This design was run with modified .lib files in place of the original ASAP7 PDK's. Gate delays, capacitances and power were changed (see the excerpt below), so these are not the results of the original ASAP7. The PDK's .lef, .gds and wire RC files are unchanged.

--- config.mk ---
export PLATFORM = asap7
export DESIGN_NAME = hardwired_control_unit
export DESIGN_NICKNAME = d
export VERILOG_FILES = /design/src/rtl/ctrl_pkg.sv /design/src/rtl/ctrl_opcode_decode.sv /design/src/rtl/hardwired_control_unit.sv
export SDC_FILE = /design/constraint.sdc
export NUM_CORES = 1
export LEC_CHECK = 0
export BUFFER_PORTS_ARGS = -buffer_cell BUFx4_ASAP7_75t_R
export CORE_ASPECT_RATIO = 0.75
export CORE_MARGIN = 1.5
export CORE_UTILIZATION = 46
export CORNER = WC
export DETAILED_ROUTE_END_ITERATION = 8
export GPL_TIMING_DRIVEN = 1
export PLACE_DENSITY = 0.93
export SLEW_MARGIN = 15
export SYNTH_ARGS = -nofsm -noshare
export SYNTH_HDL_FRONTEND = slang
export SYNTH_SLANG_ARGS = --single-unit
export WC_NLDM_LIB_FILES = /design/modified/asap7sc7p5t_AO_RVT_SS_nldm_211120.lib /design/modified/asap7sc7p5t_INVBUF_RVT_SS_nldm_220122.lib /design/modified/asap7sc7p5t_OA_RVT_SS_nldm_211120.lib /design/modified/asap7sc7p5t_SIMPLE_RVT_SS_nldm_211120.lib /design/modified/asap7sc7p5t_SEQ_RVT_SS_nldm_220123.lib
--- constraint.sdc ---
# times in ps, capacitances in fF
create_clock -name Clock -period 300 [get_ports Clock]
set_input_delay 15 -clock Clock [delete_from_list [all_inputs] [get_ports Clock]]
set_output_delay 15 -clock Clock [all_outputs]
set_load 1 [all_outputs]
--- src/rtl/ctrl_pkg.sv ---
// Shared definitions for the hardwired control unit: opcodes, ALU codes,
// FSM state encoding, instruction classes and the packed control word.
package ctrl_pkg;

   localparam int DATA_WIDTH = 32;
   localparam int OPCODE_W   = 5;

   localparam logic [4:0] OP_LD   = 5'b00000;
   localparam logic [4:0] OP_LDI  = 5'b00001;
   localparam logic [4:0] OP_ST   = 5'b00010;
   localparam logic [4:0] OP_ADD  = 5'b00011;
   localparam logic [4:0] OP_SUB  = 5'b00100;
   localparam logic [4:0] OP_AND  = 5'b00101;
   localparam logic [4:0] OP_OR   = 5'b00110;
   localparam logic [4:0] OP_ADDI = 5'b01100;
   localparam logic [4:0] OP_ANDI = 5'b01101;
   localparam logic [4:0] OP_ORI  = 5'b01110;
   localparam logic [4:0] OP_BR   = 5'b10010;
   localparam logic [4:0] OP_JR   = 5'b10100;
   localparam logic [4:0] OP_JAL  = 5'b10101;
   localparam logic [4:0] OP_IN   = 5'b10110;
   localparam logic [4:0] OP_OUT  = 5'b10111;
   localparam logic [4:0] OP_MFHI = 5'b11000;
   localparam logic [4:0] OP_MFLO = 5'b11001;
   localparam logic [4:0] OP_NOP  = 5'b11010;
   localparam logic [4:0] OP_HALT = 5'b11011;

   localparam logic [4:0] ALU_ADD = 5'b00011;
   localparam logic [4:0] ALU_AND = 5'b00101;
   localparam logic [4:0] ALU_OR  = 5'b00110;

   typedef enum logic [3:0] {
      ST_RESET = 4'd0,
      ST_T0    = 4'd1,
      ST_T1    = 4'd2,
      ST_T2    = 4'd3,
      ST_T3    = 4'd4,
      ST_T4    = 4'd5,
      ST_T5    = 4'd6,
      ST_T6    = 4'd7,
      ST_T7    = 4'd8,
      ST_HALT  = 4'd9
   } state_t;

   typedef enum logic [3:0] {
      CL_ALU  = 4'd0,
      CL_ALUI = 4'd1,
      CL_LDI  = 4'd2,
      CL_LD   = 4'd3,
      CL_ST   = 4'd4,
      CL_BR   = 4'd5,
      CL_JR   = 4'd6,
      CL_JAL  = 4'd7,
      CL_IN   = 4'd8,
      CL_OUT  = 4'd9,
      CL_MFHI = 4'd10,
      CL_MFLO = 4'd11,
      CL_NOP  = 4'd12,
      CL_HALT = 4'd13
   } iclass_t;

   typedef struct packed {
      logic       hi_out;
      logic       lo_out;
      logic       zhi_out;
      logic       zlo_out;
      logic       pc_out;
      logic       mdr_out;
      logic       inport_out;
      logic       c_out;
      logic       mar_in;
      logic       z_in;
      logic       pc_in;
      logic       mdr_in;
      logic       ir_in;
      logic       y_in;
      logic       hi_in;
      logic       lo_in;
      logic       con_in;
      logic       outport_in;
      logic       gra;
      logic       grb;
      logic       grc;
      logic       r_in;
      logic       r_out;
      logic       ba_out;
      logic [4:0] opcode;
      logic       inc_pc;
      logic       mem_read;
      logic       mem_write;
      logic       mem_enable;
      logic       run;
   } ctrl_t;

   // ALU operation for the immediate-form instructions
   function automatic logic [4:0] alu_imm_op(input logic [4:0] op);
      logic [4:0] res;
      case (op)
         OP_ANDI: res = ALU_AND;
         OP_ORI:  res = ALU_OR;
         default: res = ALU_ADD;
      endcase
      return res;
   endfunction

endpackage

--- src/rtl/ctrl_opcode_decode.sv ---
// Maps the instruction opcode to an execute class and the index of the
// last T-state of its execute sequence (3..7).
module ctrl_opcode_decode
   import ctrl_pkg::*;
(
   input  logic [OPCODE_W-1:0] op,
   output iclass_t             cls,
   output logic [2:0]          last_t
);

   // Classify the opcode; anything unassigned behaves as nop
   always_comb begin
      cls    = CL_NOP;
      last_t = 3'd3;
      case (op)
         OP_ADD, OP_SUB, OP_AND, OP_OR: begin cls = CL_ALU;  last_t = 3'd5; end
         OP_ADDI, OP_ANDI, OP_ORI:      begin cls = CL_ALUI; last_t = 3'd5; end
         OP_LDI:  begin cls = CL_LDI;  last_t = 3'd5; end
         OP_LD:   begin cls = CL_LD;   last_t = 3'd7; end
         OP_ST:   begin cls = CL_ST;   last_t = 3'd7; end
         OP_BR:   begin cls = CL_BR;   last_t = 3'd6; end
         OP_JR:   begin cls = CL_JR;   last_t = 3'd3; end
         OP_JAL:  begin cls = CL_JAL;  last_t = 3'd4; end
         OP_IN:   begin cls = CL_IN;   last_t = 3'd3; end
         OP_OUT:  begin cls = CL_OUT;  last_t = 3'd3; end
         OP_MFHI: begin cls = CL_MFHI; last_t = 3'd3; end
         OP_MFLO: begin cls = CL_MFLO; last_t = 3'd3; end
         OP_HALT: begin cls = CL_HALT; last_t = 3'd3; end
         default: begin cls = CL_NOP;  last_t = 3'd3; end
      endcase
   end

endmodule

--- src/rtl/hardwired_control_unit.sv ---
// Moore control FSM driving every datapath strobe: shared fetch T0-T2,
// per-opcode execute T3..T7, and a sticky HALT state left only by clear.
module hardwired_control_unit
   import ctrl_pkg::*;
#(
   parameter int DATA_WIDTH = 32
) (
   input  logic                  Clock,
   input  logic                  clear,
   input  logic [DATA_WIDTH-1:0] IR,
   input  logic                  con_ff_bit,
   output logic HIout, output logic LOout, output logic Zhi_out, output logic Zlo_out,
   output logic PCout, output logic MDRout, output logic Inport_out, output logic Cout,
   output logic MARin, output logic Zin, output logic PCin, output logic MDRin,
   output logic IRin, output logic Yin, output logic HIin, output logic LOin,
   output logic CONin, output logic outport_in,
   output logic Gra, output logic Grb, output logic Grc,
   output logic Rin, output logic Rout, output logic BAout,
   output logic [4:0] opcode,
   output logic IncPC,
   output logic Mem_Read, output logic Mem_Write, output logic Mem_enable512x32,
   output logic run
);

   state_t        state_r;
   state_t        next_state_s;
   iclass_t       cls_s;
   logic [2:0]    last_t_s;
   logic [4:0]    ir_op_s;
   ctrl_t         ctrl_s;
   logic          unused_ir_s;

   assign ir_op_s     = IR[DATA_WIDTH-1 -: OPCODE_W];
   assign unused_ir_s = ^IR[DATA_WIDTH-OPCODE_W-1:0];

   ctrl_opcode_decode u_decode (
      .op     (ir_op_s),
      .cls    (cls_s),
      .last_t (last_t_s)
   );

   // State register; clear aborts any instruction immediately
   always_ff @(posedge Clock or negedge clear) begin
      if (!clear) begin
         state_r <= ST_RESET;
      end else begin
         state_r <= next_state_s;
      end
   end

   // Next-state: fetch chain, then leave at the class's last T-state
   always_comb begin
      next_state_s = ST_RESET;
      case (state_r)
         ST_RESET: next_state_s = ST_T0;
         ST_T0:    next_state_s = ST_T1;
         ST_T1:    next_state_s = ST_T2;
         ST_T2:    next_state_s = ST_T3;
         ST_T3: begin
            if (cls_s == CL_HALT) begin
               next_state_s = ST_HALT;
            end else if (last_t_s == 3'd3) begin
               next_state_s = ST_T0;
            end else begin
               next_state_s = ST_T4;
            end
         end
         ST_T4:    next_state_s = (last_t_s == 3'd4) ? ST_T0 : ST_T5;
         ST_T5:    next_state_s = (last_t_s == 3'd5) ? ST_T0 : ST_T6;
         ST_T6:    next_state_s = (last_t_s == 3'd6) ? ST_T0 : ST_T7;
         ST_T7:    next_state_s = ST_T0;
         ST_HALT:  next_state_s = ST_HALT;
         default:  next_state_s = ST_RESET;
      endcase
   end

   // Output decode of the registered state (plus IR class and con_ff_bit)
   always_comb begin
      ctrl_s        = '0;
      ctrl_s.opcode = ALU_ADD;
      ctrl_s.run    = 1'b1;
      case (state_r)
         ST_RESET: ctrl_s.opcode = 5'b00000;
         ST_T0: begin
            ctrl_s.pc_out = 1'b1; ctrl_s.inc_pc = 1'b1; ctrl_s.mar_in = 1'b1; ctrl_s.z_in = 1'b1;
         end
         ST_T1: begin
            ctrl_s.zlo_out = 1'b1; ctrl_s.pc_in = 1'b1; ctrl_s.mdr_in = 1'b1;
            ctrl_s.mem_read = 1'b1; ctrl_s.mem_enable = 1'b1;
         end
         ST_T2: begin
            ctrl_s.mdr_out = 1'b1; ctrl_s.ir_in = 1'b1;
         end
         ST_T3: begin
            case (cls_s)
               CL_ALU, CL_ALUI:      begin ctrl_s.grb = 1'b1; ctrl_s.r_out = 1'b1; ctrl_s.y_in = 1'b1; end
               CL_LDI, CL_LD, CL_ST: begin ctrl_s.grb = 1'b1; ctrl_s.ba_out = 1'b1; ctrl_s.y_in = 1'b1; end
               CL_BR:   begin ctrl_s.gra = 1'b1; ctrl_s.r_out = 1'b1; ctrl_s.con_in = 1'b1; end
               CL_JR:   begin ctrl_s.gra = 1'b1; ctrl_s.r_out = 1'b1; ctrl_s.pc_in = 1'b1; end
               CL_JAL:  begin ctrl_s.pc_out = 1'b1; ctrl_s.grb = 1'b1; ctrl_s.r_in = 1'b1; end
               CL_IN:   begin ctrl_s.inport_out = 1'b1; ctrl_s.gra = 1'b1; ctrl_s.r_in = 1'b1; end
               CL_OUT:  begin ctrl_s.gra = 1'b1; ctrl_s.r_out = 1'b1; ctrl_s.outport_in = 1'b1; end
               CL_MFHI: begin ctrl_s.hi_out = 1'b1; ctrl_s.gra = 1'b1; ctrl_s.r_in = 1'b1; end
               CL_MFLO: begin ctrl_s.lo_out = 1'b1; ctrl_s.gra = 1'b1; ctrl_s.r_in = 1'b1; end
               default: begin end
            endcase
         end
         ST_T4: begin
            case (cls_s)
               CL_ALU:  begin ctrl_s.grc = 1'b1; ctrl_s.r_out = 1'b1; ctrl_s.z_in = 1'b1; ctrl_s.opcode = ir_op_s; end
               CL_ALUI: begin ctrl_s.c_out = 1'b1; ctrl_s.z_in = 1'b1; ctrl_s.opcode = alu_imm_op(ir_op_s); end
               CL_LDI, CL_LD, CL_ST: begin ctrl_s.c_out = 1'b1; ctrl_s.z_in = 1'b1; end
               CL_BR:   begin ctrl_s.pc_out = 1'b1; ctrl_s.y_in = 1'b1; end
               CL_JAL:  begin ctrl_s.gra = 1'b1; ctrl_s.r_out = 1'b1; ctrl_s.pc_in = 1'b1; end
               default: begin end
            endcase
         end
         ST_T5: begin
            case (cls_s)
               CL_ALU, CL_ALUI, CL_LDI: begin ctrl_s.zlo_out = 1'b1; ctrl_s.gra = 1'b1; ctrl_s.r_in = 1'b1; end
               CL_LD, CL_ST: begin ctrl_s.zlo_out = 1'b1; ctrl_s.mar_in = 1'b1; end
               CL_BR:        begin ctrl_s.c_out = 1'b1; ctrl_s.z_in = 1'b1; end
               default: begin end
            endcase
         end
         ST_T6: begin
            case (cls_s)
               CL_LD: begin ctrl_s.mdr_in = 1'b1; ctrl_s.mem_read = 1'b1; ctrl_s.mem_enable = 1'b1; end
               CL_ST: begin ctrl_s.gra = 1'b1; ctrl_s.r_out = 1'b1; ctrl_s.mdr_in = 1'b1; end
               CL_BR: begin ctrl_s.zlo_out = 1'b1; ctrl_s.pc_in = con_ff_bit; end
               default: begin end
            endcase
         end
         ST_T7: begin
            case (cls_s)
               CL_LD: begin ctrl_s.mdr_out = 1'b1; ctrl_s.gra = 1'b1; ctrl_s.r_in = 1'b1; end
               CL_ST: begin ctrl_s.mem_write = 1'b1; ctrl_s.mem_enable = 1'b1; end
               default: begin end
            endcase
         end
         ST_HALT: ctrl_s.run = 1'b0;
         default: ctrl_s.opcode = 5'b00000;
      endcase
   end

   assign HIout = ctrl_s.hi_out;         assign LOout = ctrl_s.lo_out;
   assign Zhi_out = ctrl_s.zhi_out;      assign Zlo_out = ctrl_s.zlo_out;
   assign PCout = ctrl_s.pc_out;         assign MDRout = ctrl_s.mdr_out;
   assign Inport_out = ctrl_s.inport_out; assign Cout = ctrl_s.c_out;
   assign MARin = ctrl_s.mar_in;         assign Zin = ctrl_s.z_in;
   assign PCin = ctrl_s.pc_in;           assign MDRin = ctrl_s.mdr_in;
   assign IRin = ctrl_s.ir_in;           assign Yin = ctrl_s.y_in;
   assign HIin = ctrl_s.hi_in;           assign LOin = ctrl_s.lo_in;
   assign CONin = ctrl_s.con_in;         assign outport_in = ctrl_s.outport_in;
   assign Gra = ctrl_s.gra;              assign Grb = ctrl_s.grb;
   assign Grc = ctrl_s.grc;              assign Rin = ctrl_s.r_in;
   assign Rout = ctrl_s.r_out;           assign BAout = ctrl_s.ba_out;
   assign opcode = ctrl_s.opcode;        assign IncPC = ctrl_s.inc_pc;
   assign Mem_Read = ctrl_s.mem_read;    assign Mem_Write = ctrl_s.mem_write;
   assign Mem_enable512x32 = ctrl_s.mem_enable;
   assign run = ctrl_s.run;

endmodule

--- asap7_excerpts/config.mk ---
# Some lines of asap7/config.mk
# A value set with ?= is a default, which the design's own settings replace.
export DONT_USE_CELLS          = *x1p*_ASAP7* *xp*_ASAP7*
export DONT_USE_CELLS          += SDF* ICG*
export PLACE_DENSITY ?= 0.60
export MIN_ROUTING_LAYER       ?= M2
export MIN_CLK_ROUTING_LAYER   ?= M4
export MAX_ROUTING_LAYER       ?= M7
--- asap7_excerpts/tech.lef ---
# Some lines of asap7/lef/asap7_tech_1x_201209.lef
LAYER M1
  TYPE ROUTING ;
  DIRECTION VERTICAL ;
  PITCH 0.036 ;
  WIDTH 0.018 ;
END M1
LAYER M2
  TYPE ROUTING ;
  DIRECTION HORIZONTAL ;
  WIDTH 0.018 ;
  PITCH 0.045 0.036 ;
END M2
LAYER M3
  TYPE ROUTING ;
  DIRECTION VERTICAL ;
  PITCH 0.036 ;
  WIDTH 0.018 ;
END M3
LAYER M4
  TYPE ROUTING ;
  DIRECTION HORIZONTAL ;
  PITCH 0.048 ;
  WIDTH 0.024 ;
END M4
LAYER M5
  TYPE ROUTING ;
  DIRECTION VERTICAL ;
  PITCH 0.048 ;
  WIDTH 0.024 ;
END M5
LAYER M6
  TYPE ROUTING ;
  DIRECTION HORIZONTAL ;
  PITCH 0.064 ;
  WIDTH 0.032 ;
END M6
LAYER M7
  TYPE ROUTING ;
  DIRECTION VERTICAL ;
  PITCH 0.064 ;
  WIDTH 0.032 ;
  TYPE ROUTING ;
  DIRECTION VERTICAL ;
END M7
# Some lines of asap7/lef/asap7sc7p5t_28_R_1x_220121a.lef
SITE asap7sc7p5t
  CLASS CORE ;
  SIZE 0.054 BY 0.270 ;
END asap7sc7p5t
--- asap7_excerpts/setRC.tcl ---
# Some lines of asap7/setRC.tcl
# Resistance in kohm and capacitance in fF, per um of wire. Final timing uses extracted values instead.
set_layer_rc -layer M2 -resistance 4.62311E-02 -capacitance 1.84542E-01
set_layer_rc -layer M3 -resistance 3.63251E-02 -capacitance 1.53955E-01
set_layer_rc -layer M4 -resistance 2.03083E-02 -capacitance 1.89434E-01
set_layer_rc -layer M5 -resistance 1.93005E-02 -capacitance 1.71593E-01
set_layer_rc -layer M6 -resistance 1.18619E-02 -capacitance 1.76146E-01
set_layer_rc -layer M7 -resistance 1.25311E-02 -capacitance 1.47030E-01
set_wire_rc -signal -resistance 3.23151E-02 -capacitance 1.73323E-01
set_wire_rc -clock -resistance 5.13971E-02 -capacitance 1.44549E-01
--- asap7_excerpts/modified/cells.lib ---
/* Modified .lib (not the original ASAP7 values) */
/* Excerpt of the modified library that the flow read. Cells: for some kinds of gate, the type with
   the most instances after synthesis of the first run. It also covers part of the worst setup path
   after layout of the first run. Some of that path's arcs have their delay table, with only the
   index points near the path's slews and loads. Further tables are examples, with their first few
   index points only. All files have the units and conditions of the first. Other cells, attributes
   and tables are omitted. */
/* /design/modified/asap7sc7p5t_AO_RVT_SS_nldm_211120.lib (modified) */
library (asap7sc7p5t_AO_RVT_SS_nldm_211120) {
  delay_model : table_lookup;
  capacitive_load_unit (1,ff);
  leakage_power_unit : "1pW";
  time_unit : "1ps";
  voltage_unit : "1V";
  nom_voltage : 0.63;
  lu_table_template (delay_template_7x7_x1) {
    variable_1 : input_net_transition;
    variable_2 : total_output_net_capacitance;
  }
  cell (AO21x1_ASAP7_75t_R) {
    area : 0.08748;
    leakage_power () {
      value : 1292.41;
    }
    pin (Y) {
      direction : output;
      function : "(A1 * A2) + (B)";
      max_capacitance : 46.08;
    }
    pin (A1) {
      direction : input;
      capacitance : 0.596827;
      rise_capacitance : 0.596827;
      fall_capacitance : 0.58819;
    }
    pin (A2) {
      direction : input;
      capacitance : 0.612772;
      rise_capacitance : 0.612496;
      fall_capacitance : 0.612772;
    }
    pin (B) {
      direction : input;
      capacitance : 0.613804;
      rise_capacitance : 0.609396;
      fall_capacitance : 0.613804;
    }
  }
  cell (AOI211x1_ASAP7_75t_R) {
    area : 0.17496;
    pin (Y) {
      direction : output;
      function : "(!A1 * !B * !C) + (!A2 * !B * !C)";
      max_capacitance : 46.08;
      timing () {
        related_pin : "A2";
        timing_sense : negative_unate;
        timing_type : combinational;
        cell_rise (delay_template_7x7_x1) {
          index_1 ("20, 40");
          index_2 ("1.44, 2.88, 5.76");
          values ( \
            "16.0218, 23.3494, 37.8716", \
            "17.9731, 25.3208, 39.8877" \
          );
        }
      }
    }
    pin (A1) {
      direction : input;
      capacitance : 0.882448;
      rise_capacitance : 0.879435;
      fall_capacitance : 0.882448;
    }
    pin (A2) {
      direction : input;
      capacitance : 0.97772;
      rise_capacitance : 0.966699;
      fall_capacitance : 0.97772;
    }
    pin (B) {
      direction : input;
      capacitance : 0.951335;
      rise_capacitance : 0.941203;
      fall_capacitance : 0.951335;
    }
    pin (C) {
      direction : input;
      capacitance : 1.04911;
      rise_capacitance : 1.04911;
      fall_capacitance : 1.04581;
    }
  }
}
/* /design/modified/asap7sc7p5t_INVBUF_RVT_SS_nldm_220122.lib (modified) */
library (asap7sc7p5t_INVBUF_RVT_SS_nldm_211120) {
  lu_table_template (delay_template_7x7_x1) {
    variable_1 : input_net_transition;
    variable_2 : total_output_net_capacitance;
  }
  power_lut_template (power_template_7x7_x1) {
    variable_1 : input_transition_time;
    variable_2 : total_output_net_capacitance;
  }
  cell (BUFx2_ASAP7_75t_R) {
    area : 0.0729;
    leakage_power () {
      value : 1640.73;
    }
    pin (Y) {
      direction : output;
      function : "A";
      max_capacitance : 92.16;
      timing () {
        related_pin : "A";
        timing_sense : positive_unate;
        timing_type : combinational;
        cell_fall (delay_template_7x7_x1) {
          index_1 ("10, 20, 40");
          index_2 ("2.88, 5.76, 11.52");
          values ( \
            "18.3462, 22.618, 30.4353", \
            "20.3078, 24.5739, 32.405", \
            "24.1086, 28.3577, 36.1076" \
          );
        }
      }
      internal_power () {
        related_pin : "A";
        rise_power (power_template_7x7_x1) {
          index_1 ("5, 10");
          index_2 ("1.44, 2.88, 5.76");
          values ( \
            "0.139673, 0.146034, 0.151013", \
            "0.137742, 0.14389, 0.148922" \
          );
        }
      }
    }
    pin (A) {
      direction : input;
      capacitance : 0.633125;
      rise_capacitance : 0.633125;
      fall_capacitance : 0.632969;
    }
  }
  cell (BUFx3_ASAP7_75t_R) {
    area : 0.08748;
    pin (Y) {
      direction : output;
      function : "A";
      max_capacitance : 92.16;
      timing () {
        related_pin : "A";
        timing_sense : positive_unate;
        timing_type : combinational;
        cell_fall (delay_template_7x7_x1) {
          index_1 ("20, 40, 80");
          index_2 ("1.44, 2.88, 5.76");
          values ( \
            "16.2467, 18.0772, 21.1304", \
            "20.0012, 21.8178, 24.8825", \
            "25.7223, 27.7131, 30.912" \
          );
        }
      }
    }
    pin (A) {
      direction : input;
      capacitance : 0.734634;
      rise_capacitance : 0.73457;
      fall_capacitance : 0.734634;
    }
  }
  cell (BUFx4_ASAP7_75t_R) {
    area : 0.10206;
    pin (Y) {
      direction : output;
      function : "A";
      max_capacitance : 184.32;
      timing () {
        related_pin : "A";
        timing_sense : positive_unate;
        timing_type : combinational;
        cell_rise (delay_template_7x7_x1) {
          index_1 ("5, 10, 20");
          index_2 ("2.88, 5.76, 11.52");
          values ( \
            "18.0969, 21.3154, 26.8838", \
            "19.0313, 22.2671, 27.832", \
            "20.9941, 24.2223, 29.7807" \
          );
        }
      }
    }
    pin (A) {
      direction : input;
      capacitance : 0.639231;
      rise_capacitance : 0.639231;
      fall_capacitance : 0.638294;
    }
  }
  cell (INVx1_ASAP7_75t_R) {
    area : 0.04374;
    leakage_power () {
      value : 770.802;
    }
    pin (Y) {
      direction : output;
      function : "!A";
      max_capacitance : 46.08;
      timing () {
        related_pin : "A";
        timing_sense : negative_unate;
        timing_type : combinational;
        cell_rise (delay_template_7x7_x1) {
          index_1 ("5, 10, 20");
          index_2 ("0.72, 1.44, 2.88");
          values ( \
            "6.55778, 9.65138, 15.7599", \
            "7.72563, 10.8406, 16.9561", \
            "10.0386, 13.219, 19.3483" \
          );
        }
      }
    }
    pin (A) {
      direction : input;
      capacitance : 0.503526;
      rise_capacitance : 0.503526;
      fall_capacitance : 0.502957;
    }
  }
}
/* /design/modified/asap7sc7p5t_OA_RVT_SS_nldm_211120.lib (modified) */
library (asap7sc7p5t_OA_RVT_SS_nldm_211120) {
  lu_table_template (delay_template_7x7_x1) {
    variable_1 : input_net_transition;
    variable_2 : total_output_net_capacitance;
  }
  cell (OA21x2_ASAP7_75t_R) {
    area : 0.10206;
    leakage_power () {
      value : 2520.64;
    }
    pin (Y) {
      direction : output;
      function : "(A1 * B) + (A2 * B)";
      max_capacitance : 92.16;
      timing () {
        related_pin : "A1";
        timing_sense : positive_unate;
        timing_type : combinational;
        cell_rise (delay_template_7x7_x1) {
          index_1 ("5, 10");
          index_2 ("1.44, 2.88, 5.76");
          values ( \
            "22.044, 26.2796, 33.6724", \
            "23.1617, 27.4032, 34.7984" \
          );
        }
      }
    }
    pin (A1) {
      direction : input;
      capacitance : 0.656646;
      rise_capacitance : 0.650664;
      fall_capacitance : 0.656646;
    }
    pin (A2) {
      direction : input;
      capacitance : 0.694943;
      rise_capacitance : 0.694943;
      fall_capacitance : 0.693946;
    }
    pin (B) {
      direction : input;
      capacitance : 0.680458;
      rise_capacitance : 0.680458;
      fall_capacitance : 0.6727;
    }
  }
}
/* /design/modified/asap7sc7p5t_SIMPLE_RVT_SS_nldm_211120.lib (modified) */
library (asap7sc7p5t_SIMPLE_RVT_SS_nldm_211120) {
  lu_table_template (delay_template_7x7_x1) {
    variable_1 : input_net_transition;
    variable_2 : total_output_net_capacitance;
  }
  power_lut_template (power_template_7x7_x1) {
    variable_1 : input_transition_time;
    variable_2 : total_output_net_capacitance;
  }
  cell (AND2x2_ASAP7_75t_R) {
    area : 0.08748;
    leakage_power () {
      value : 2619.81;
    }
    pin (Y) {
      direction : output;
      function : "(A * B)";
      max_capacitance : 92.16;
      timing () {
        related_pin : "A";
        timing_sense : positive_unate;
        timing_type : combinational;
        cell_rise (delay_template_7x7_x1) {
          index_1 ("5, 10, 20");
          index_2 ("1.44, 2.88");
          values ( \
            "21.8153, 26.1895", \
            "22.9147, 27.2867", \
            "24.9342, 29.2926" \
          );
        }
      }
      internal_power () {
        related_pin : "B";
        rise_power (power_template_7x7_x1) {
          index_1 ("5, 10, 20");
          index_2 ("1.44, 2.88, 5.76");
          values ( \
            "0.0971936, 0.101429, 0.10519", \
            "0.096005, 0.0999593, 0.103823", \
            "0.0935193, 0.0971817, 0.10083" \
          );
        }
      }
    }
    pin (A) {
      direction : input;
      capacitance : 0.55042;
      rise_capacitance : 0.55042;
      fall_capacitance : 0.537699;
    }
    pin (B) {
      direction : input;
      capacitance : 0.603177;
      rise_capacitance : 0.602562;
      fall_capacitance : 0.603177;
    }
  }
  cell (MAJx2_ASAP7_75t_R) {
    area : 0.13122;
    leakage_power () {
      value : 1883.45;
    }
    pin (Y) {
      direction : output;
      function : "(A * B) + (A * C) + (B * C)";
      max_capacitance : 92.16;
      timing () {
        related_pin : "A";
        timing_sense : positive_unate;
        timing_type : combinational;
        cell_rise (delay_template_7x7_x1) {
          index_1 ("5, 10, 20");
          index_2 ("1.44, 2.88, 5.76");
          values ( \
            "31.0758, 36.8475, 46.8424", \
            "32.5707, 38.3263, 48.3334", \
            "35.7038, 41.4468, 51.4349" \
          );
        }
      }
    }
    pin (A) {
      direction : input;
      capacitance : 0.505851;
      rise_capacitance : 0.505591;
      fall_capacitance : 0.505851;
    }
    pin (B) {
      direction : input;
      capacitance : 0.952069;
      rise_capacitance : 0.944425;
      fall_capacitance : 0.952069;
    }
    pin (C) {
      direction : input;
      capacitance : 0.803185;
      rise_capacitance : 0.803185;
      fall_capacitance : 0.801632;
    }
  }
  cell (NAND2x1_ASAP7_75t_R) {
    area : 0.08748;
    leakage_power () {
      value : 754.726;
    }
    pin (Y) {
      direction : output;
      function : "(!A) + (!B)";
      max_capacitance : 46.08;
      timing () {
        related_pin : "A";
        timing_sense : negative_unate;
        timing_type : combinational;
        cell_rise (delay_template_7x7_x1) {
          index_1 ("5, 10");
          index_2 ("0.72, 1.44");
          values ( \
            "9.35964, 12.3275", \
            "10.3877, 13.381" \
          );
        }
      }
    }
    pin (A) {
      direction : input;
      capacitance : 0.906401;
      rise_capacitance : 0.906401;
      fall_capacitance : 0.874572;
    }
    pin (B) {
      direction : input;
      capacitance : 0.905955;
      rise_capacitance : 0.905865;
      fall_capacitance : 0.905955;
    }
  }
  cell (NOR2x1_ASAP7_75t_R) {
    area : 0.08748;
    leakage_power () {
      value : 933.246;
    }
    pin (Y) {
      direction : output;
      function : "(!A * !B)";
      max_capacitance : 46.08;
      timing () {
        related_pin : "A";
        timing_sense : negative_unate;
        timing_type : combinational;
        cell_rise (delay_template_7x7_x1) {
          index_1 ("5, 10, 20");
          index_2 ("0.72, 1.44, 2.88");
          values ( \
            "11.0163, 14.6899, 21.9569", \
            "12.3057, 16.0065, 23.3033", \
            "14.5377, 18.2662, 25.6075" \
          );
        }
      }
    }
    pin (A) {
      direction : input;
      capacitance : 1.20346;
      rise_capacitance : 1.16876;
      fall_capacitance : 1.20346;
    }
    pin (B) {
      direction : input;
      capacitance : 1.22324;
      rise_capacitance : 1.22324;
      fall_capacitance : 1.22103;
    }
  }
  cell (OR2x2_ASAP7_75t_R) {
    area : 0.08748;
    pin (Y) {
      direction : output;
      function : "(A) + (B)";
      max_capacitance : 92.16;
      timing () {
        related_pin : "B";
        timing_sense : positive_unate;
        timing_type : combinational;
        cell_rise (delay_template_7x7_x1) {
          index_1 ("10, 20, 40, 80");
          index_2 ("1.44, 2.88, 5.76");
          values ( \
            "25.1225, 29.9935, 39.0026", \
            "28.4228, 33.3343, 42.2842", \
            "34.8123, 39.7057, 48.629", \
            "44.4999, 49.6023, 58.6104" \
          );
        }
      }
    }
    pin (A) {
      direction : input;
      capacitance : 0.596023;
      rise_capacitance : 0.58545;
      fall_capacitance : 0.596023;
    }
    pin (B) {
      direction : input;
      capacitance : 0.613394;
      rise_capacitance : 0.613394;
      fall_capacitance : 0.612127;
    }
  }
  cell (OR4x1_ASAP7_75t_R) {
    area : 0.10206;
    leakage_power () {
      value : 557.793;
    }
    pin (Y) {
      direction : output;
      function : "(A) + (B) + (C) + (D)";
      max_capacitance : 46.08;
      timing () {
        related_pin : "C";
        timing_sense : positive_unate;
        timing_type : combinational;
        cell_fall (delay_template_7x7_x1) {
          index_1 ("20, 40, 80");
          index_2 ("0.72, 1.44");
          values ( \
            "54.0046, 59.807", \
            "57.1852, 62.983", \
            "63.079, 68.9724" \
          );
        }
      }
    }
    pin (A) {
      direction : input;
      capacitance : 0.698025;
      rise_capacitance : 0.698025;
      fall_capacitance : 0.694474;
    }
    pin (B) {
      direction : input;
      capacitance : 0.642449;
      rise_capacitance : 0.634386;
      fall_capacitance : 0.642449;
    }
    pin (C) {
      direction : input;
      capacitance : 0.637375;
      rise_capacitance : 0.627413;
      fall_capacitance : 0.637375;
    }
    pin (D) {
      direction : input;
      capacitance : 0.661432;
      rise_capacitance : 0.649267;
      fall_capacitance : 0.661432;
    }
  }
  cell (TIEHIx1_ASAP7_75t_R) {
    area : 0.04374;
    leakage_power () {
      value : 0.688397;
    }
    pin (H) {
      direction : output;
      function : "1";
    }
  }
  cell (XNOR2x2_ASAP7_75t_R) {
    area : 0.16038;
    leakage_power () {
      value : 3279.96;
    }
    pin (Y) {
      direction : output;
      function : "(A * B) + (!A * !B)";
      max_capacitance : 92.16;
      timing () {
        related_pin : "A";
        timing_sense : positive_unate;
        timing_type : combinational;
        when : "B";
        cell_rise (delay_template_7x7_x1) {
          index_1 ("5, 10");
          index_2 ("1.44, 2.88");
          values ( \
            "28.3588, 33.5924", \
            "29.5357, 34.7712" \
          );
        }
      }
    }
    pin (A) {
      direction : input;
      capacitance : 0.902191;
      rise_capacitance : 0.901377;
      fall_capacitance : 0.902191;
    }
    pin (B) {
      direction : input;
      capacitance : 0.858791;
      rise_capacitance : 0.858791;
      fall_capacitance : 0.773648;
    }
  }
}
/* /design/modified/asap7sc7p5t_SEQ_RVT_SS_nldm_220123.lib (modified) */
library (asap7sc7p5t_SEQ_RVT_SS_nldm_220123) {
  lu_table_template (delay_template_7x7) {
    variable_1 : input_net_transition;
    variable_2 : total_output_net_capacitance;
  }
  power_lut_template (passive_power_template_7x1) {
    variable_1 : input_transition_time;
  }
  cell (DFFASRHQNx1_ASAP7_75t_R) {
    area : 0.37908;
    leakage_power () {
      value : 2362.59;
    }
    pin (QN) {
      direction : output;
      function : "IQN";
      max_capacitance : 46.08;
      timing () {
        related_pin : "CLK";
        timing_sense : non_unate;
        timing_type : rising_edge;
        cell_fall (delay_template_7x7) {
          index_1 ("5, 10");
          index_2 ("1.44, 2.88, 5.76");
          values ( \
            "71.7587, 83.1152, 99.5552", \
            "73.2413, 84.6, 101.029" \
          );
        }
      }
    }
    pin (CLK) {
      direction : input;
      capacitance : 0.4904;
      rise_capacitance : 0.4904;
      fall_capacitance : 0.489737;
      internal_power () {
        when : "(!D * !RESETN * !SETN * !QN)";
        rise_power (passive_power_template_7x1) {
          index_1 ("5, 10, 20");
          values ( \
            "0.157078, 0.155915, 0.154072" \
          );
        }
      }
    }
    pin (D) {
      direction : input;
      capacitance : 0.596426;
      rise_capacitance : 0.596426;
      fall_capacitance : 0.589513;
    }
    pin (RESETN) {
      direction : input;
      capacitance : 0.795548;
      rise_capacitance : 0.795548;
      fall_capacitance : 0.792205;
    }
    pin (SETN) {
      direction : input;
      capacitance : 1.15984;
      rise_capacitance : 1.15984;
      fall_capacitance : 1.15927;
    }
    ff (IQN,IQNN) {
      clear : "!SETN";
      clocked_on : "CLK";
      next_state : "!D";
      preset : "!RESETN";
    }
  }
}
Results with the modified .lib:
# After elaboration in Yosys (flattened, before gate mapping)
# Memories as Yosys holds them, arrays and structs flattened.
# Index checks and enable logic that the tools add are counted.
# word_totals
ff_bits	4
mem_bits_ro	224
inputBits	35
out_inout_bits	34
wordCells	98
n_memories	1
# memory_table
memory	depth	word_bits	read_ports	rd_clocked_by_memory_dff	write_ports	line_no	text
(name not given)	32	7	1	0	0	ctrl_opcode_decode.sv:15	case (op)
# classes
n_eq_ne	27
muxes	55
reduce_logical	14
# ops
cell	n
$pmux W4 S9	1
$eq A4 B3 Y1 const B	8
$mux W1	29
$eq A4 B4 Y1 const B	7
$pmux W5 S2	2
$pmux W1 S3	6
$eq A4 B2 Y1 const B	4
$pmux W1 S2	6
$reduce_or A6 Y1	2
$eq A5 B4 Y1 const B	2
$reduce_or A5 Y1	2
$eq A3 B3 Y1 const B	3
$mux W3	3
$eq A4 B1 Y1 const B	2
$logic_not A4 Y1	2
$mux W4	2
$reduce_or A4 Y1	2
$reduce_or A8 Y1	1
$mux W2	3
$pmux W3 S2	1
$reduce_or A2 Y1	3
$reduce_or A3 Y1	2
$pmux W1 S5	1
$pmux W1 S4	1
$eq A3 B2 Y1 const B	1

# Logic depth before layout (Yosys ltp)
# Gate-level depths: netlist of the first run.
# An unclocked memory read counts as a cell.
# depth
ltp_word	5
ltp_mapped	6
ltp_nobuf	4

# By module
# A second synthesis of the first run with hierarchy kept.
# hier_totals
cells_unflattened	166
area_unflattened_um2	16.913
# modules_own_cells
module	instances	cells_per_inst	area_per_inst_um2	seq_area_each_um2
hardwired_control_unit	1	130	13.559	1.516
ctrl_opcode_decode	1	36	3.353	0.000

# Worst setup path after synthesis of the first run
# No wires, ideal clock.
# synth_path
kind	register -> output
start	register state_r[2]
end	output outport_in
t_arrival_ps	264.8
required_time_ps	285.0
path_slack_ps	20.2
stages_incl_launch_ff	6
n_path_buf	1
cell_sequence	DFFASRHQNx1 INVx1 AND4x1 BUFx2 AND4x1 AND2x2
# synth_between
elab_chain_len	2
# synth_rtl
item	line_no	text
start: declaration	hardwired_control_unit.sv:25	state_t state_r;
start signal: assignment	hardwired_control_unit.sv:47	state_r <= next_state_s;
$eq A4 B3 Y1	hardwired_control_unit.sv:82	case (state_r)
$mux W2	hardwired_control_unit.sv:82	
end: declaration	hardwired_control_unit.sv:16	output logic CONin, output logic outport_in,
# Every way passes these cells.

# Worst setup path after layout of the first run
# layout_path
start	register state_r[2]
end	output Mem_enable512x32
# layout_between
elab_chain_len	2
word_cells_on_any_way	4
cone_classes	3 x eq/ne; 1 x mux
# layout_rtl
item	line_no	text
$eq A4 B4 Y1 (tied with other cells)	hardwired_control_unit.sv:82	
$pmux W1 S3 *	hardwired_control_unit.sv:82	
end: declaration	hardwired_control_unit.sv:21	output logic Mem_Read, output logic Mem_Write, output logic Mem_enable512x32,
# Every way passes the cells marked *; elsewhere a longest branch is shown, timed or not.

# The excerpt's cells in the synthesized netlist of the first run
# synth_cell_usage
cell	n	total_area_um2
AND2x2	17	1.487
BUFx2	17	1.239
AO21x1	11	0.962
INVx1	10	0.437
NOR2x1	7	0.612
OA21x2	6	0.612
NAND2x1	6	0.525
OR4x1	5	0.510
DFFASRHQNx1	4	1.516
XNOR2x2	3	0.481
AOI211x1	2	0.350
OR2x2	2	0.175
MAJx2	1	0.131
TIEHIx1	1	0.044
other types (16)	55	6.007
total	147	15.090

# Worst setup path after layout of the first run, arc by arc
# With extracted wires. A load is pins plus wire; the timer also models wire resistance, so a delay can differ from the table's value at that load.
# layout_path_start
kind	register -> output
launch_clk_at_ps	26.1
# layout_arcs
cell	arc	edges	input_wire_delay_ps	input_transition_ps	fanout	load_fF	cell_delay_ps	t_out_ps
DFFASRHQNx1	CLK->QN	rise->fall	0.0	7.6	2	2.30	79.1	105.2
BUFx3	A->Y	fall->fall	0.3	43.9	3	3.00	22.4	127.9
BUFx2	A->Y	fall->fall	0.2	10.0	8	6.89	23.9	152.0
OR4x1	C->Y	fall->fall	0.5	23.4	1	1.10	57.6	210.1
AOI211x1	A2->Y	fall->rise	0.1	24.4	3	2.20	20.2	230.4
OR2x2	B->Y	rise->rise	0.2	34.0	1	0.68	30.3	260.9
BUFx4	A->Y	rise->rise	0.0	11.2	1	1.29	17.5	278.4
# layout_path_end
t_arrival_ps	278.6
required_time_ps	285.0
path_slack_ps	6.4

Results with the modified .lib:
==> impl_results.md, run 1 <==
- Run status: finished, final reports clean
- Sequential Power Share: 8.0%
- CTS tree: done
- Post-layout net count: 228
- Max Cap Viol: 0
- DR WL M3: 211 µm
- Vias/cell: 7.35
- Clock sink count: 4
- IO Pins: 69
- CP Max Fanout: 8
- Max reg flops: 4
- Worst endpoint data arrival time: 279 ps
- CP Capture Type: output pin
- CTS max path bufs: 2
- Average wire per standard cell: 2.03 µm
- Area Growth Syn to Fin: 34.5%
- H-Tree Depth: 1
- Chip height: 7.96 µm
- Worst-Skew Late Latency: 27 ps
- Leading area contributor after synthesis: DFFASRHQNx1
- Vias in the first global route: 1485
- First-pass GRT wire length: 726 µm
- Die W: 9.61 µm
- Setup_tns: 0 ps
- Max Transition Viols Final: 0
- WL M2: 164 µm
- Clk pin slew, worst setup/hold paths: 9 ps
- Slew Limit Headroom: 72.3%
- Starting density of the core: 49.9%
- Post-Layout Cell Count: 225
- Combinational share of power: 86.4%
- Peak supply drop: 4.09 mV
- Diode count: 0
- Most common library cells after synthesis: AND2x2, AND3x1, BUFx2
- Synth unique cells: 30
- P per Cell Area: 11900 nW/µm²
- Routed length on M4: 62 µm
- Worst hold path type: in2async
- Largest net degree at the start of global routing: 20
- Leak Pwr: 273 nW
- Detailed-route via count: 1653
- Clock Skews: 1.69 ps
- Top Registers: state_r x4
- Net Switching: 0.116 mW
- Final WL: 456 µm
- Setup CP Type: reg2out
- Initial DRC count: 34
- Row count: 17
- Worst hold slack: 5.02 ps
- Aggregate global routing overflow: 0
- Clock root buffer: BUFx2
- Internal: 0.124 mW
- Fmax: 3.41 GHz
- Biggest register: state_r
- Async S/R FF share, synth: 100%
- Period utilization: 97.9%
- Worst-margin pin slew: 88.5 ps
- RSZ-0062 raised after global routing: false
- Filler cell count: 170
- Share of layout cells above drive strength 1: 49.7%
- CP required: 285 ps
- Crit path time final: 294 ps
- Reg area: 1.52 µm²
- CP Launch Type: register
- Clock share of power: 5.6%
- Largest cells by area after synthesis: DFFASRHQNx1, AND2x2, AND3x1
- Final Setup Violations: 0
- HPWL Detailed: 355 µm
- Gp weighted congestion: 0.475
- Net Sw Frac: 48.3%
- CTS buffer count: 3
- Pre-antenna DRT Iters: 4
- Post-synth top area share: 10.0%
- Area of the multi-input gates: 11.9 µm²
- Synth Cell Area: 15.1 µm²
- Prevailing post-synth register cell: DFFASRHQNx1
- DRC Markers: 0
- Gate Count Post-Synth: 147
- Avg Cell Area, Syn: 0.103 µm²
- Placed instance count: 218
- Total track usage: 7.36%
- Core region area: 30.2 µm²
- Die area: 76.5 µm²
- Final hold vios: 0
- #FFs+latches synth: 4
- Post-synthesis sequential area ratio: 10.0%
- # port buffers: 36
- Synth Warn #: 1
- DRT antenna net count: 0
[placed cells by master (no fill, tap or decap), types with 2 or more instances in the layout]
cell and n:
AND2x2 17, AO221x1 4, TIELOx1 5, OR5x1 2, AND3x1 15, OR3x1 5
OR2x2 2, AND4x1 7, NAND2x1 6, AND5x1 2, AOI211x1 2, TIEHIx1 4
OA21x2 6, AO21x1 11, BUFx3 2, AND3x2 2, OAI21x1 2, AO22x1 2
BUFx2 15, NOR2x1 7, XNOR2x2 3, AO32x1 2, XOR2x2 2, DFFASRHQNx1 4
OA211x2 4, OR4x1 5, INVx1 9, BUFx4 36
[timing repair]
| item | CTS | global route |
|---|---|---|
| setup endpoints to repair | 6 | 4 |
| hold buffers | 2 | 0 |
| endpoints found under the hold margin | 4 | 0 |
| gates cloned | 0 | 0 |
| gates resized for setup | 1 | 3 |
| setup buffers | 1 | 1 |
[routing by layer]
| metal | global-route usage (%) | up-vias | share of wire (%) |
|---|---|---|---|
| M7 | 0 | - | 0 |
| M6 | 0 | 0 | 0 |
| M5 | 1.70 | 0 | 3.9 |
| M4 | 1.69 | 17 | 14 |
| M3 | 14.8 | 178 | 46 |
| M2 | 17.3 | 844 | 36 |
| M1 | - | 614 | - |
[kinds of logic after synthesis]
kind of cell | count (synthesis) | synth area share, %
fa+ha+maj | 1 | 0.870
compound gates | 37 | 28.9
xor+xnor | 5 | 5.31
flops | 4 | 10.0
other cells | 2 | 0.580
buf+inv | 27 | 11.1
simple gates | 71 | 43.2
[layout make-up]
cell class / instances / area share, %
tap: 34 / 4.89
timing repair buffer: 51 / 24.0
clock buffer: 3 / 1.08
sequential: 4 / 7.47
tie: 9 / 1.94
multi-input combinational: 114 / 58.4
inverter: 10 / 2.23
[power groups by stage]
stage	Sequential [mW]	Combinational (mW)	Clock [mW]
2_1_floorplan	0.0222	0.129	0
4_1_cts	0.0198	0.205	0.0132
3_5_place_dp	0.0207	0.200	0
6_report	0.0193	0.208	0.0135
3_3_place_gp	0.0206	0.197	0
5_1_grt	0.0195	0.216	0.0140
[worst max-delay path, stage by stage, from the launching register on]
cell and delay (ps):
DFFASRHQNx1 79, BUFx3 22, BUFx2 24, OR4x1 58, AOI211x1 20, OR2x2 30, BUFx4 17
[final timing paths]
kind,from,end,slack [ps],depth (start not counted)
worst max-delay path,state_r[2],Mem_enable512x32,6,6
worst min-delay path,clear,state_r[3],5,3
worst max register to register,state_r[0],state_r[2],44,5
worst min register to register,state_r[3],state_r[0],82,2
max in group asynchronous,clear,state_r[1],281,3
min in group Clock,IR[30],state_r[2],40,3
[per-stage QoR]
stage / area [µm²] / total power [mW] / setup slack (ps) / util, %
2_1_floorplan: 15.4 / 0.151 / 20.2 / -
3_3_place_gp: 19.7 / 0.218 / 15.3 / 65.1
3_5_place_dp: 19.7 / 0.221 / 12.9 / 65.1
4_1_cts: 20.2 / 0.238 / 0.966 / 66.7
5_1_grt: 20.3 / 0.250 / 0.121 / 67.1
6_report: 20.3 / 0.241 / 6.42 / 67.1
Note: power is estimated with default switching activity, not from simulation.
==> run 2: changes to the inputs <==
- CORE_UTILIZATION: 46 -> 47
- SYNTH_HIERARCHICAL: default -> 1
- SYNTH_MINIMUM_KEEP_SIZE: default -> 0
Results with the modified .lib:
==> run 2 against run 1 <==
  * The run now ends with setup timing unresolved
  * Sequential cell count stayed put
  * Clock-buffer cell count unchanged
  * Non-clock buffer count increased by 63
  * Via count increased by 32%
  * Clock power increased by 3%
  * Wire length grew 41%
  * Fmax down 7.7%
  * Critical path depth is 4 higher
  * Highest routed layer unchanged
  * Register-to-register slack worse by 7 ps
  * First-iteration DRC count up 32%
  * Utilization grew 19 points
==> impl_results.md, run 2 <==
- Run status: finished with violations
- Failing checks: setup timing
- Share of layout cells above drive strength 1: 64.7%
- Final core utilization: 86.4%
- CP peak stage delay: 54 ps
- Post-DP Area: 24.8 µm²
- Post-synthesis adder-cell area fraction: 0%
- Average wire per standard cell: 2.07 µm
- Fmax: 3.15 GHz
- Final Setup Violations: 20
- Biggest register: state_r
- Vias in the first global route: 1965
- Pre-antenna DRT Iters: 4
- Gp weighted congestion: 0.536
- Chip height: 8.20 µm
- Worst hold slack: 5.83 ps
- Starting density of the core: 50.3%
- Synth Warn #: 33
- Async S/R FF share, synth: 100%
- First-pass GRT wire length: 968 µm
- Largest net degree at the start of global routing: 12
- Worst-margin pin slew: 61.9 ps
- Row count: 18
- Slew Limit Headroom: 80.6%
- HPWL Detailed: 432 µm
- Buf/Inv on CP: 4
- Final hold vios: 0
- Die area: 81.3 µm²
- Worst endpoint data arrival time: 303 ps
- Largest family of logic cells by synthesized area: simple AND/OR/NAND/NOR gates
- Worst r2r dst: state_r[0]
- Filler cell count: 117
- Most common cell after layout, fill and taps aside: BUFx2
- Reg2reg setup slack: 37 ps
- Synth unique cells: 37
- Dpl ws: -31.8 ps
- CP Launch Type: primary input
- Post-synthesis sequential area ratio: 8.97%
- Leading area contributor after synthesis: DFFASRHQNx1
- Post-layout net count: 312
- Final WL: 643 µm
- Peak supply drop: 4.18 mV
- Max Cap Viol: 0
- Reg-to-Reg Start: state_r[1]
- CP Capture Type: output pin
- RSZ-0062 raised after global routing: true
- Max reg flops: 4
- Vias/cell: 7.02
- Final Instance Area: 29.0 µm²
- #FFs+latches synth: 4
- Core region area: 33.6 µm²
- Post-synth top area share: 8.97%
- Aggregate global routing overflow: 0
- Gate Count Post-Synth: 166
- Most common library cells after synthesis: AND3x1, AO21x1, AND2x2, INVx1, OR3x1
- Crit-path cells: BUFx12f, BUFx12f, OA21x2, OR3x1, OA211x2, INVx3, AND4x2, AND3x1, OR3x1, BUFx5
- Compound-Gate Fraction of Synth Area: 27.6%
- Power, Total: 0.249 mW
- Fraction of synthesized cell area in xor and xnor cells: 2.93%
- CP Max Fanout: 7
- Crit path time final: 318 ps
- CTS tree: done
- Die W: 9.93 µm
- Worst-case reg-to-reg path depth: 6
- Top Registers: state_r x4
- Clk pin slew, worst setup/hold paths: 9 ps
- Clock Skews: 0.985 ps
- Largest cells by area after synthesis: DFFASRHQNx1, AND3x1, AO21x1
- Period utilization: 106%
- CP required: 285 ps
- Leak Pwr: 436 nW
- Cell family with most CP delay: simple AND/OR/NAND/NOR gates
- Area share of and/or/nand/nor cells after synthesis: 45.3%
- Worst hold path type: in2async
- Setup CP Type: in2out
- Max Transition Viols Final: 0
- Clock sink count: 4
- Area Growth Syn to Fin: 71.5%
- Synth Cell Area: 16.9 µm²
- Avg Cell Area, Syn: 0.102 µm²
- Setup ws final: -17.9 ps
- H-Tree Depth: 1
- Clock root buffer: BUFx2
- Prevailing post-synth register cell: DFFASRHQNx1
- Detailed-route via count: 2182
- CTS max path bufs: 2
- Total track usage: 9.00%
- DRT antenna net count: 0
- IO Pins: 69
- DRC Markers: 0
- P per Cell Area: 8580 nW/µm²
- CTS buffer count: 3
- Diode count: 0
- # port buffers: 38
- Most frequent cells in the layout: BUFx2, BUFx3, BUFx4
- CP max stage cell: OA211x2
- Worst-Skew Late Latency: 27 ps
- Initial DRC count: 45
## run 2: area by class of cell
class,count,area (µm²),area share [%]
tie cells,7,0.306,1.06
flip-flops and latches,4,1.52,5.23
clock buffers,3,0.219,0.754
inverters,20,1.28,4.42
well taps,36,1.05,3.62
repair buffers,114,11.3,39.0
multi-input cells,127,13.3,45.9
## run 2: cell families after synthesis
kind of cell / after synthesis
flip-flops: 4
AO/OA/AOI/OAI: 43
other: 2
buffers and inverters: 33
AND/OR/NAND/NOR: 81
XOR/XNOR: 3
## run 2: report_power, final
group          switching [mW]  internal [mW]
Combinational           0.107          0.109
Clock                 0.00578        0.00808
Sequential            0.00352         0.0151
## run 2: how the worst max path moves through the flow
stage	start	end	slack (ps)	depth (start not counted)
after floorplan	IR[30]	Rout	-8	8
after global placement	IR[27]	PCin	-26	10
after detailed placement	IR[27]	PCin	-32	10
after CTS	IR[27]	Rout	-14	11
after global routing	IR[27]	Mem_enable512x32	-25	11
final	IR[27]	PCin	-18	10
## run 2: what timing repair did
action / in CTS / in global routing
hold buffers: 2 / 0
endpoints found under the setup margin: 22 / 21
gates resized for setup: 44 / 27
setup buffers: 16 / 7
pin swaps: 28 / 22
endpoints found under the hold margin: 4 / 0
## run 2: per-stage QoR
stage / cells / TNS (ps)
final: 311 / -153
after global routing: 311 / -241
after CTS: 304 / -76.9
after detailed placement: 284 / -405
after global placement: 284 / -293
after floorplan: 171 / -8.25
## run 2: worst min-delay path: stages
cell and delay, ps:
BUFx2 11, BUFx4 16, BUFx2 17
## run 2: metal layers
layer | vias up | wire (µm) | track usage [%]
M1 | 810 | - | -
M2 | 1140 | 217 | 18.3
M3 | 193 | 327 | 20.2
M4 | 39 | 66 | 2.03
M5 | 0 | 33 | 2.82
M6 | 0 | 0 | 0
M7 | - | 0 | 0
==> run 3: changes to the inputs <==
==> constraint.sdc (replaced) <==
# times in ps, capacitances in fF
create_clock -name Clock -period 300 [get_ports Clock]
set_input_delay 60 -clock Clock [delete_from_list [all_inputs] [get_ports Clock]]
set_output_delay 60 -clock Clock [all_outputs]
set_load 1 [all_outputs]
Results with the modified .lib:
==> run 3 against run 2 <==
  * Register-to-register slack better by 2 ps
  * Sequential cell count stayed put
  * Global-route usage is 1.9 points higher
  * First-iteration DRC count is 29% higher
  * Die area stayed put
  * Clock power hardly changed
  * Fmax is 22% lower
  * Sequential share of layout area is 0.39 points lower
  * The run still ends with setup timing unresolved
  * Critical endpoint is now Gra
  * Cell area is 8.0% higher
==> impl_results.md, run 3 (synthesized netlist as in run 2, its figures left out) <==
- CP required: 240 ps
- P per Cell Area: 9170 nW/µm²
- Average wire per standard cell: 2.56 µm
- Setup CP Type: in2out
- Crit path time final: 409 ps
- Worst hold slack: 24.8 ps
- Most common cell after layout, fill and taps aside: BUFx2
- CTS max path bufs: 2
- H-Tree Depth: 1
- WL M2: 237 µm
- Die area: 81.3 µm²
- Clock sink count: 4
- Row count: 18
- Final hold vios: 0
- Share of layout cells above drive strength 1: 67.5%
- Reg area: 1.52 µm²
- Worst hold path type: in2async
- Routed length on M4: 115 µm
- Die W: 9.93 µm
- Fmax: 2.44 GHz
- Core region area: 33.6 µm²
- Gp weighted congestion: 0.555
- Setup crit end: Gra
- DR WL M3: 414 µm
- Reg-to-Reg Start: state_r[0]
- Final WL: 823 µm
- CP Capture Type: output pin
- Worst-case reg-to-reg path depth: 8
- Area Growth Syn to Fin: 85.3%
- Starting density of the core: 50.3%
- Peak supply drop: 4.36 mV
- DRC Markers: 0
- Dpl ws: -120 ps
- Post-layout net count: 323
- Final Setup Violations: 31
- Worst endpoint data arrival time: 349 ps
- Initial DRC count: 58
- Pre-antenna DRT Iters: 4
- Filler cell count: 97
- Most frequent cells in the layout: BUFx2, BUFx3, AO21x1, BUFx6f, AND3x1
- Failing checks: setup timing
- CTS buffer count: 3
- Vias in the first global route: 2130
- Worst r2r dst: state_r[1]
- Detailed-route via count: 2467
- CP Max Fanout: 5
- Final core utilization: 93.3%
- Diode count: 0
- Clock root buffer: BUFx2
- # port buffers: 38
- Worst-margin pin slew: 73.9 ps
- Total track usage: 10.9%
- CP Launch Type: primary input
- First-pass GRT wire length: 1140 µm
- IO Pins: 69
- Largest net degree at the start of global routing: 11
- Max Transition Viols Final: 0
- Max Cap Viol: 0
- Vias/cell: 7.66
- Setup ws final: -109 ps
- Worst-Skew Late Latency: 27 ps
- Area of the multi-input gates: 13.6 µm²
- Biggest register: state_r
- Period utilization: 136%
- DRT antenna net count: 0
- Max reg flops: 4
- Chip height: 8.20 µm
- Slew Limit Headroom: 76.9%
- Clk pin slew, worst setup/hold paths: 9 ps
- Top Registers: state_r x4
- Leak Pwr: 497 nW
- HPWL Detailed: 484 µm
- CTS tree: done
- Aggregate global routing overflow: 0
- Clock Skews: 1.84 ps
- Run status: finished with violations
- Launch point of the worst path: IR[30]
- RSZ-0062 raised after global routing: true
- Reg2reg setup slack: 38 ps
[run 3: stage by stage]
step	area, µm²	cells	power [mW]	TNS, ps
floorplan	18.7	171	0.140	-1347
global route	31.3	322	0.294	-2686
CTS	30.3	315	0.269	-2369
finish	31.3	322	0.288	-2581
detailed placement	27.4	301	0.237	-2969
global placement	27.4	301	0.232	-2859
[run 3: worst max-delay path, stage by stage]
cell     delay, ps
BUFx12f         12
OR4x2           63
OA21x2          22
OAI21x1         29
NOR2x1          26
BUFx3           20
BUFx6f          14
AO32x1          22
OR4x1           56
BUFx5           21
[run 3: how the worst min path moves through the flow]
stage | from | to | slack [ps] | cells after the start
after floorplan | clear | state_r[0] | 37 | 0
after global placement | clear | state_r[3] | 54 | 1
after detailed placement | clear | state_r[3] | 54 | 1
after CTS | clear | state_r[3] | 25 | 1
after global routing | clear | state_r[2] | 24 | 1
final | clear | state_r[2] | 25 | 1
[run 3: final cells by class]
| type | count | share of cell area (%) |
|---|---|---|
| flip-flops and latches | 4 | 4.84 |
| multi-input cells | 127 | 43.3 |
| tie cells | 7 | 0.977 |
| inverters | 20 | 6.51 |
| well taps | 36 | 3.35 |
| repair buffers | 125 | 40.4 |
| clock buffers | 3 | 0.698 |
[run 3: timing repair]
| action | 4_1_cts | 5_1_grt |
|---|---|---|
| endpoints found under the hold margin | 0 | 0 |
| cloned | 0 | 0 |
| hold buffers | 0 | 0 |
| endpoints found under the setup margin | 32 | 32 |
| gates resized for setup | 66 | 23 |
| pin swaps | 39 | 24 |
| setup buffers | 12 | 12 |
[run 3: layer usage]
metal,part of all wire [%],up-vias,track usage [%]
M7,0.97,-,0
M6,0.36,4,0
M5,5.3,4,5.11
M4,14,59,3.16
M3,50,303,22.8
M2,29,1264,21.8
M1,-,833,-
[run 3: report_power, final]
group / switching, mW / leakage, nW / internal, mW / total, mW
combinational: 0.127 / 490 / 0.129 / 0.257
clock: 0.00563 / 2.46 / 0.00807 / 0.0137
sequential: 0.00190 / 5.28 / 0.0151 / 0.0171
total: 0.135 / 497 / 0.152 / 0.288
